## src/rtl/cycle_timer_pkg.sv

```systemverilog
// Shared types and helpers for the cycle_timer block.
// Optional build macro handled by the top: CYCLE_TIMER_AUTORELOAD_EN.
package cycle_timer_pkg;

    typedef enum logic [1:0] {
        IDLE = 2'd0,
        RUN  = 2'd1,
        DONE = 2'd2
    } state_t;

    localparam logic MODE_UP   = 1'b0;
    localparam logic MODE_DOWN = 1'b1;

    // Prescaler counter width; never narrower than one bit.
    function automatic int presc_width(input int div);
        return (div <= 2) ? 1 : $clog2(div);
    endfunction

endpackage

```

## src/rtl/cycle_timer_tick_prescaler.sv

```systemverilog
// Free-running base-tick prescaler: counts 0..CLK_DIV-1 while enabled and
// strobes wrap on the edge where it rolls over.
module tick_prescaler
    import cycle_timer_pkg::*;
#(
    parameter int CLK_DIV = 1000000
) (
    input  logic clk,
    input  logic reset,
    input  logic en,
    input  logic sync_clr,
    output logic wrap
);

    localparam int PW = presc_width(CLK_DIV);
    localparam logic [PW-1:0] LAST = PW'(CLK_DIV - 1);

    logic [PW-1:0] count;

    assign wrap = en && !sync_clr && (count == LAST);

    always_ff @(posedge clk or posedge reset) begin
        if (reset) begin
            count <= '0;
        end else if (sync_clr) begin
            count <= '0;
        end else if (en) begin
            count <= (count == LAST) ? '0 : count + PW'(1);
        end
    end

endmodule

```

## src/rtl/cycle_timer.sv

```systemverilog
// Up/down seconds-style timer with a programmable prescaler.
// Define CYCLE_TIMER_AUTORELOAD_EN to make down mode reload and repeat.
module cycle_timer
    import cycle_timer_pkg::*;
#(
    parameter int CLK_DIV = 1000000,
    parameter int CNT_W   = 7,
    parameter int MAX_CNT = 39
) (
    input  logic             clk,
    input  logic             reset,
    input  logic             power,
    input  logic             start,
    input  logic             clear,
    input  logic             mode,
    input  logic [CNT_W-1:0] load_val,
    output logic [CNT_W-1:0] ss,
    output logic             tick,
    output logic             done,
    output logic             busy
);

    localparam logic [CNT_W-1:0] MAX_V = CNT_W'(MAX_CNT);
    localparam logic [CNT_W-1:0] ONE   = CNT_W'(1);

    state_t           state, state_n;
    logic [CNT_W-1:0] ss_n;
    logic             tick_n, done_n;
    logic             mode_q, mode_n;
    logic             presc_clr, presc_en, wrap;
    logic [CNT_W-1:0] load_clamped;

`ifdef CYCLE_TIMER_AUTORELOAD_EN
    logic [CNT_W-1:0] reload_q, reload_n;
`endif

    assign load_clamped = (load_val > MAX_V) ? MAX_V : load_val;
    assign presc_en     = (state == RUN) && power;

    tick_prescaler #(
        .CLK_DIV (CLK_DIV)
    ) u_presc (
        .clk      (clk),
        .reset    (reset),
        .en       (presc_en),
        .sync_clr (presc_clr),
        .wrap     (wrap)
    );

    // clear beats start, start beats a prescaler wrap
    always_comb begin
        state_n   = state;
        ss_n      = ss;
        tick_n    = 1'b0;
        done_n    = 1'b0;
        mode_n    = mode_q;
        presc_clr = 1'b0;
`ifdef CYCLE_TIMER_AUTORELOAD_EN
        reload_n  = reload_q;
`endif
        if (clear) begin
            state_n   = IDLE;
            ss_n      = '0;
            presc_clr = 1'b1;
        end else if (start) begin
            mode_n    = mode;
            presc_clr = 1'b1;
`ifdef CYCLE_TIMER_AUTORELOAD_EN
            reload_n  = load_clamped;
`endif
            if (mode == MODE_UP) begin
                ss_n    = '0;
                state_n = RUN;
            end else if (load_clamped != '0) begin
                ss_n    = load_clamped;
                state_n = RUN;
            end else begin
                ss_n    = '0;
                state_n = DONE;
                done_n  = 1'b1;
            end
        end else if (wrap) begin
            tick_n = 1'b1;
            if (mode_q == MODE_UP) begin
                if (ss == MAX_V) begin
                    ss_n   = '0;
                    done_n = 1'b1;
                end else begin
                    ss_n = ss + ONE;
                end
            end else if (ss > ONE) begin
                ss_n = ss - ONE;
            end else begin
                done_n = 1'b1;
`ifdef CYCLE_TIMER_AUTORELOAD_EN
                ss_n   = reload_q;
`else
                ss_n    = '0;
                state_n = DONE;
`endif
            end
        end
    end

    always_ff @(posedge clk or posedge reset) begin
        if (reset) begin
            state  <= IDLE;
            ss     <= '0;
            tick   <= 1'b0;
            done   <= 1'b0;
            busy   <= 1'b0;
            mode_q <= MODE_UP;
        end else begin
            state  <= state_n;
            ss     <= ss_n;
            tick   <= tick_n;
            done   <= done_n;
            busy   <= (state_n == RUN);
            mode_q <= mode_n;
        end
    end

`ifdef CYCLE_TIMER_AUTORELOAD_EN
    // Reload value is only needed to restart a periodic down count.
    always_ff @(posedge clk or posedge reset) begin
        if (reset) begin
            reload_q <= '0;
        end else begin
            reload_q <= reload_n;
        end
    end
`endif

endmodule

```

## config.mk

```make
export PLATFORM = ihp-sg13g2
export DESIGN_NAME = cycle_timer
export DESIGN_NICKNAME = d
export VERILOG_FILES = /design/src/rtl/cycle_timer_pkg.sv /design/src/rtl/cycle_timer_tick_prescaler.sv /design/src/rtl/cycle_timer.sv
export SDC_FILE = /design/constraint.sdc
export NUM_CORES = 1
export LEC_CHECK = 0
export BUFFER_PORTS_ARGS = -buffer_cell sg13g2_buf_2
export CAP_MARGIN = 30
export CORE_ASPECT_RATIO = 0.7
export CORE_MARGIN = 30
export CORE_UTILIZATION = 35
export CTS_CLUSTER_DIAMETER = 60
export DETAILED_ROUTE_END_ITERATION = 12
export GPL_TIMING_DRIVEN = 0
export PLACE_DENSITY = 0.63
export RECOVER_POWER = 25
export SYNTH_ARGS = -nofsm -noshare
export SYNTH_HDL_FRONTEND = slang
export SYNTH_SLANG_ARGS = --single-unit
export TNS_END_PERCENT = 20
```

## constraint.sdc

```tcl
create_clock -name clk -period 3 [get_ports clk]
set_clock_uncertainty 0.05 [all_clocks]
set_input_delay 0.45 -clock clk [delete_from_list [all_inputs] [get_ports clk]]
set_output_delay 0.45 -clock clk [all_outputs]
set_load 0.05 [all_outputs]
```

==> results.md, run 1 <==
* Result of the run: completed
* Number of antenna diodes at 0
* Class of the most critical setup path: in2reg
* Die width at 182.5 um
* Antenna violation net count after detailed routing at 0
* Final Critical Period at 1.649 ns
* Via count of the first global-routing pass at 1961
* Leading register cell type out of synthesis: sg13g2_dfrbpq_1
* Area of the placeable core at 10140 um2
* Avg Synthesized Cell Area at 15.18 um2
* Maximum single-stage delay on the critical path at 0.17 ns
* Clock Latency Late Sink at 0.23 ns
* Count of input and output buffers at 22
* Die ar. at 26590 um2
* Highest-utilization routing layer at the global route stage: Metal2
* Final period util at 54.96%
* Final routed wire length divided by cell count at 25.72 um
* Synthesis-stage register bit count at 33
* Final critical-path setup slack at 1.351 ns
* Netlist Area Pre-Place at 3674 um2
* Average vias per placed instance at 6.228
* Number of instances in the placed design at 278
* Max-fanout violation count at 0
* Worst path bufs/invs at 5
* Required time at the endpoint of the critical path at 3.04 ns
* Number of placed I/O pins at 23
* Routing usage on Metal4 at 0%
* Overall via count from detail_route at 1831
* Type of the worst min-delay path: reg2reg
* Overall Power at 0.9395 mW
* Total of endpoints with negative setup slack in the final report at 0
* Overall global routing resource usage at 4.009%
* Final design area excluding fillers at 4144 um2
* Detailed-route DRC error count at 0
* Initial cell density of the core at 36.24%
* Clock tree from TritonCTS: built
* Worst-path maximum fanout at 8
* Num CTS Buffers at 9
* Category of the worst setup path capture point: flip-flop
* Static leakage power at 385.7 nW
* Power density over the cells at 226.7 nW/um2
* Hold Slack at 0.2597 ns
* Clock H-tree levels at 3
* Least-Margin Pin Slew at 0.3877 ns
* Register area share after synthesis at 44.00%
* Flip-flop and latch area at 1617 um2
* Antenna violations before repair at 0
* FP Rows at 22
* Number of sinks handled by clock tree synthesis at 33
* Max-slew headroom at 84.54%
* Number of standard cells after synthesis at 242
* Unrepaired setup endpoints after global routing: false
* Buffer levels on the longest clock path at 2
* Maximum clock rate at 606.5 MHz
* Post-CTS Setup Inserts at 0
* Series of cell instances along the critical path: buf_2 -> nand3b_1 -> buf_2 -> buf_1 -> nand2_1 -> nand4_1 -> buf_4 -> buf_1 -> and2_1 -> a221oi_1
* Final Net Count at 302
* Wire length of the first global-routing pass at 12250 um
* Global-route congestion overflow total at 0
* Share of the core filled with cells at 40.87%
* Kind of cell adding the most delay to the critical path: buffers and inverters
* Net count of the mapped netlist at 255
* CTS Root Cell: sg13g2_buf_4
* Top cells by count, synth: sg13g2_dfrbpq_1, sg13g2_nor2_1, sg13g2_nand2_1, sg13g2_o21ai_1
* Number of tapcells at 0
* Clock transition at the registers of the reported paths at 0.04 ns
* Filler cell count at 650
* Placement Setup Slack at 1.119 ns
* Warning count from the yosys run at 1
* CP max-delay cell: sg13g2_buf_1
* Final number of hold-violating endpoints at 0
* Area of combinational cells with multiple inputs at 1929 um2
* Most common cell in the netlist: sg13g2_dfrbpq_1
* Synth unique cells at 33
* Largest voltage drop on the vdd net at 1.878 mV
* First-pass iteration count of the detailed router at 4
* Die boundary height at 145.7 um
* Leading cell types by total area after synthesis: sg13g2_dfrbpq_1, sg13g2_nor2_1, sg13g2_xor2_1
* DPL Wire Length at 5867 um
* Final wirelength at 7562 um
* Total of hold buffers inserted after clock tree synthesis at 0
* Metal3 capacity usage during global routing at 7.462%
* Max-capacitance violation count at 0
* Gpl congestion at 0.5035
* Arrival time reported for the critical path endpoint at 1.69 ns
* Area share of the largest cell type after synthesis at 44.00%
* Synthesis-to-finish area growth at 12.79%
* Count of non-filler cells in the finished layout at 294
* Critical path launch point type: input pin
* Post-place instance area at 3975 um2
* Total negative slack at 0 ns
* Number of max-slew violations in the final report at 0
* DRC marker count from the first detailed-route iteration at 115
* Layout cell share with drive strength beyond 1 at 13.61%
* Cells resized by post-CTS repair at 0
* Largest net degree at the start of global routing at 9
* Global-route Metal2 utilization at 8.668%
* Biggest area consumer among synthesized cells: sg13g2_dfrbpq_1
metal layers:
metal,routed length [um],vias to the layer above
Metal3,3964,24
Metal2,3516,834
Metal4,79,2
Metal5,2,-
Metal1,-,971
flip-flops by register name, indices dropped and copies added, names as in the netlist:
name,flops
u_presc.count,20
ss,7
state,2
busy,1
done,1
mode_q,1
tick,1
final timing paths:
check | startpoint | cells past startpoint | endpoint | slack [ns]
min in group asynchronous | reset | 3 | u_presc.count[8] | 0.60
hold reg to reg | state[0] | 2 | state[0] | 0.26
setup reg to reg | state[1] | 9 | ss[3] | 1.42
max in group asynchronous | reset | 4 | u_presc.count[10] | 1.98
setup / recovery | power | 10 | ss[3] | 1.35
hold / removal | state[0] | 2 | state[0] | 0.26
cell usage in the layout, fill, tap and decap left out:
| cell type | synthesis | final |
|---|---|---|
| sg13g2_or2_2 | 1 | 1 |
| sg13g2_nand3_1 | 14 | 14 |
| sg13g2_nor2_1 | 30 | 30 |
| sg13g2_a221oi_1 | 4 | 4 |
| sg13g2_nor3_2 | 1 | 1 |
| sg13g2_nand2_1 | 19 | 19 |
| sg13g2_buf_4 | 1 | 10 |
| sg13g2_or4_1 | 2 | 2 |
| sg13g2_nand3b_1 | 3 | 3 |
| sg13g2_nor4_1 | 7 | 7 |
| sg13g2_buf_1 | 7 | 21 |
| sg13g2_nor3_1 | 7 | 7 |
| sg13g2_nor2_2 | 2 | 2 |
| sg13g2_nand2b_1 | 7 | 7 |
| sg13g2_and3_1 | 4 | 4 |
| sg13g2_xor2_1 | 14 | 14 |
| sg13g2_dfrbpq_1 | 33 | 33 |
| sg13g2_inv_1 | 10 | 17 |
| sg13g2_xnor2_1 | 5 | 5 |
| sg13g2_nand2_2 | 1 | 1 |
| sg13g2_a21oi_1 | 5 | 5 |
| sg13g2_a22oi_1 | 2 | 2 |
| sg13g2_a21o_1 | 1 | 1 |
| sg13g2_or2_1 | 7 | 7 |
| sg13g2_o21ai_1 | 19 | 19 |
| sg13g2_buf_2 | 1 | 23 |
| sg13g2_nand4_1 | 12 | 12 |
| sg13g2_and4_1 | 2 | 2 |
| sg13g2_mux2_1 | 4 | 4 |
| sg13g2_or3_1 | 1 | 1 |
| sg13g2_nor2b_1 | 6 | 6 |
| sg13g2_nor4_2 | 2 | 2 |
| sg13g2_and2_1 | 8 | 8 |
cell families after synthesis:
| kind of cell | share of synthesized area [%] |
|---|---|
| and+or+nand+nor | 34.57 |
| DFF | 44.00 |
| muxes | 1.975 |
| AOI/OAI and AO/OA | 8.443 |
| buffers and inverters | 3.506 |
| xor gates and xnor gates | 7.506 |
layout make-up:
class	instances	share of cell area [%]
Timing Repair Buffer	36	7.268
Buffer	9	1.795
Clock buffer	9	3.152
Sequential cell	33	39.01
Multi-Input combinational cell	190	46.54
Clock inverter	7	0.9194
Inverter	10	1.313
where the power goes:
part / internal, mW / switching [mW]
registers: 0.605 / 0.00769
logic: 0.0332 / 0.0593
clock network: 0.117 / 0.117
total: 0.755 / 0.184
worst reg2reg max path, stage by stage, from the launching register on:
cell,delay (ns)
sg13g2_dfrbpq_1,0.19
sg13g2_nand3b_1,0.10
sg13g2_buf_2,0.10
sg13g2_buf_1,0.17
sg13g2_nand2_1,0.15
sg13g2_nand4_1,0.15
sg13g2_buf_4,0.12
sg13g2_buf_1,0.14
sg13g2_and2_1,0.12
sg13g2_a221oi_1,0.15
(Power assumes the default switching activity.)
==> inputs of run 2 (changes only) <==
--- a/config.mk
+++ b/config.mk
@@ -13,7 +13,7 @@
 export CTS_CLUSTER_DIAMETER = 60
 export DETAILED_ROUTE_END_ITERATION = 12
 export GPL_TIMING_DRIVEN = 0
-export PLACE_DENSITY = 0.63
+export PLACE_DENSITY = 0.65
 export RECOVER_POWER = 25
 export SYNTH_ARGS = -nofsm -noshare
 export SYNTH_HDL_FRONTEND = slang
==> constraint.sdc (replaced) <==
create_clock -name clk -period 1.4 [get_ports clk]
set_clock_uncertainty 0.05 [all_clocks]
set_input_delay 0.21 -clock clk [delete_from_list [all_inputs] [get_ports clk]]
set_output_delay 0.21 -clock clk [all_outputs]
set_load 0.05 [all_outputs]
==> run 2 against run 1 <==
Power rose by 110%. Combinational power rose by 120%. Worst setup slack got worse by 1.3 ns. Cell area rose by 1.9%. Routed wire length fell by 3.7%. Largest power group unchanged.
==> results.md, run 2 (synthesis results as in run 1) <==
* CTS Root Cell: sg13g2_buf_4
* Least-Margin Pin Slew at 0.3767 ns (-0.01092 ns)
* Class of the most critical setup path: reg2reg
* Total of endpoints with negative setup slack in the final report at 0 (unchanged)
* Overall via count from detail_route at 1864 (+1.8%)
* Power density over the cells at 476.2 nW/um2 (+110%)
* Gpl congestion at 0.4961 (-1.5%)
* Number of instances in the placed design at 278 (unchanged)
* Area of the placeable core at 10140 um2 (unchanged)
* Largest voltage drop on the vdd net at 4.027 mV (+110%)
* Die ar. at 26590 um2 (unchanged)
* Max-fanout violation count at 0 (unchanged)
* FP Rows at 22 (unchanged)
* Buffer levels on the longest clock path at 2 (unchanged)
* Antenna violation net count after detailed routing at 0 (unchanged)
* Antenna violations before repair at 0 (unchanged)
* Global-route congestion overflow total at 0 (unchanged)
* Clock transition at the registers of the reported paths at 0.04 ns (about the same)
* Via count of the first global-routing pass at 1965 (+0.20%)
* Number of tapcells at 0 (unchanged)
* DPL Wire Length at 5717 um (-2.6%)
* Number of sinks handled by clock tree synthesis at 33 (unchanged)
* Number of antenna diodes at 0 (unchanged)
* Maximum clock rate at 744.3 MHz
* Layout cell share with drive strength beyond 1 at 17.85% (+4.2 points)
* Critical path launch point type: flip-flop
* Static leakage power at 385.6 nW (about the same)
* Final Critical Period at 1.344 ns
* Count of input and output buffers at 22 (unchanged)
* Top Registers: u_presc.count: 20 flops, ss: 7 flops, state: 2 flops
* Number of max-slew violations in the final report at 0 (unchanged)
* Result of the run: completed
* Num CTS Buffers at 9 (unchanged)
* Largest net degree at the start of global routing at 9 (unchanged)
* Number of flip-flops in the largest register at 20 (unchanged)
* Final routed wire length divided by cell count at 24.51 um (-4.7%)
* Category of the worst setup path capture point: flip-flop
* Wire length of the first global-routing pass at 11860 um (-3.2%)
* Worst-path maximum fanout at 8 (unchanged)
* Final Net Count at 305 (+0.99%)
* DRC marker count from the first detailed-route iteration at 132 (+15%)
* Highest-count cells in the layout ignoring fill and taps: sg13g2_nor2_1, sg13g2_dfrbpq_1, sg13g2_buf_2
* Clock tree from TritonCTS: built
* Filler cell count at 629 (-3.2%)
* Type of the worst min-delay path: in2reg
* Final period util at 95.97%
* Arrival time reported for the critical path endpoint at 1.38 ns (-0.31 ns)
* First-pass iteration count of the detailed router at 4 (unchanged)
* Average vias per placed instance at 6.276 (+0.77%)
* Total of hold buffers inserted after clock tree synthesis at 0 (unchanged)
* Max-slew headroom at 84.98% (+0.44 points)
* Clock H-tree levels at 3 (unchanged)
* Final wirelength at 7280 um (-3.7%)
* Die width at 182.5 um (unchanged)
* Clock Latency Late Sink at 0.22 ns (about the same)
* Synthesis-to-finish area growth at 14.96%
* Max-capacitance violation count at 0 (unchanged)
* Final number of hold-violating endpoints at 0 (unchanged)
* Share of the core filled with cells at 41.66% (+0.79 points)
* Count of non-filler cells in the finished layout at 297 (+1.0%)
* Overall global routing resource usage at 3.827% (-0.18 points)
* Die boundary height at 145.7 um (unchanged)
* Initial cell density of the core at 36.24% (unchanged)
* Unrepaired setup endpoints after global routing: true
* Number of placed I/O pins at 23 (unchanged)
* Detailed-route DRC error count at 0 (unchanged)
* Required time at the endpoint of the critical path at 1.43 ns (-1.61 ns)
* Register with the most flip-flops: u_presc.count
-- run 2: cell count changes in the layout (fill, tap and decap cells not counted), sizes merged --
cell  delta
buf      +3
-- run 2: metal layers --
layer   track usage [%]  vias to the layer above  routed length [um]
Metal5                0                        -                   0
Metal4                0                        0                 129
Metal3            7.488                       38                3922
Metal2            7.811                      851                3229
Metal1                -                      975                   -
-- run 2: per-stage QoR --
stage          total power, mW  hold slack (ns)  setup slack [ns]  cell area [um2]   TNS [ns]
5_1_grt                  2.095           0.1331          -0.02350             4224   -0.02350
3_3_place_gp             1.514           0.2456         -0.002425             3874  -0.002425
4_1_cts                  2.023           0.1381           0.02398             4186          0
3_5_place_dp             1.525           0.2499           -0.2190             3975     -1.058
6_report                 2.012           0.1547           0.05644             4224          0
2_1_floorplan            1.454           0.2301            0.1211             3674          0
-- run 2: layout make-up --
class	count	area [um2]	area share [%]
multi-input cells	190	1965	46.52
flip-flops and latches	33	1622	38.40
clock inverters	7	38.10	0.9021
inverters	10	54.43	1.289
plain buffers	9	74.39	1.761
clock buffers	9	130.6	3.093
repair buffers	39	339.3	8.033
-- run 2: worst paths after layout --
kind	startpoint	end	slack, ns	depth (start not counted)
max	u_presc.count[18]	ss[3]	0.06	7
min	start	state[0]	0.15	3
max reg2reg	u_presc.count[18]	ss[3]	0.06	7
min reg2reg	state[0]	state[0]	0.26	2
max in group asynchronous	reset	tick	0.62	4
min in group asynchronous	reset	u_presc.count[9]	0.37	3
-- run 2: critical path, cell delays in order, from the launching register on --
cell,delay [ns]
sg13g2_dfrbpq_1,0.22
sg13g2_nand3_1,0.16
sg13g2_nor4_2,0.16
sg13g2_nand4_1,0.15
sg13g2_buf_4,0.12
sg13g2_buf_2,0.11
sg13g2_and2_1,0.10
sg13g2_a221oi_1,0.15
-- run 2: timing repair --
item,4_1_cts,5_1_grt
pin swaps,0,5
gates resized for setup,6,7
setup buffers,1,2
endpoints found under the setup margin,8,15
-- run 2: where the power goes --
| group | internal (mW) | switching (mW) |
|---|---|---|
| logic | 0.0746 | 0.129 |
| clock network | 0.250 | 0.243 |
| registers | 1.30 | 0.0166 |
| total | 1.62 | 0.389 |
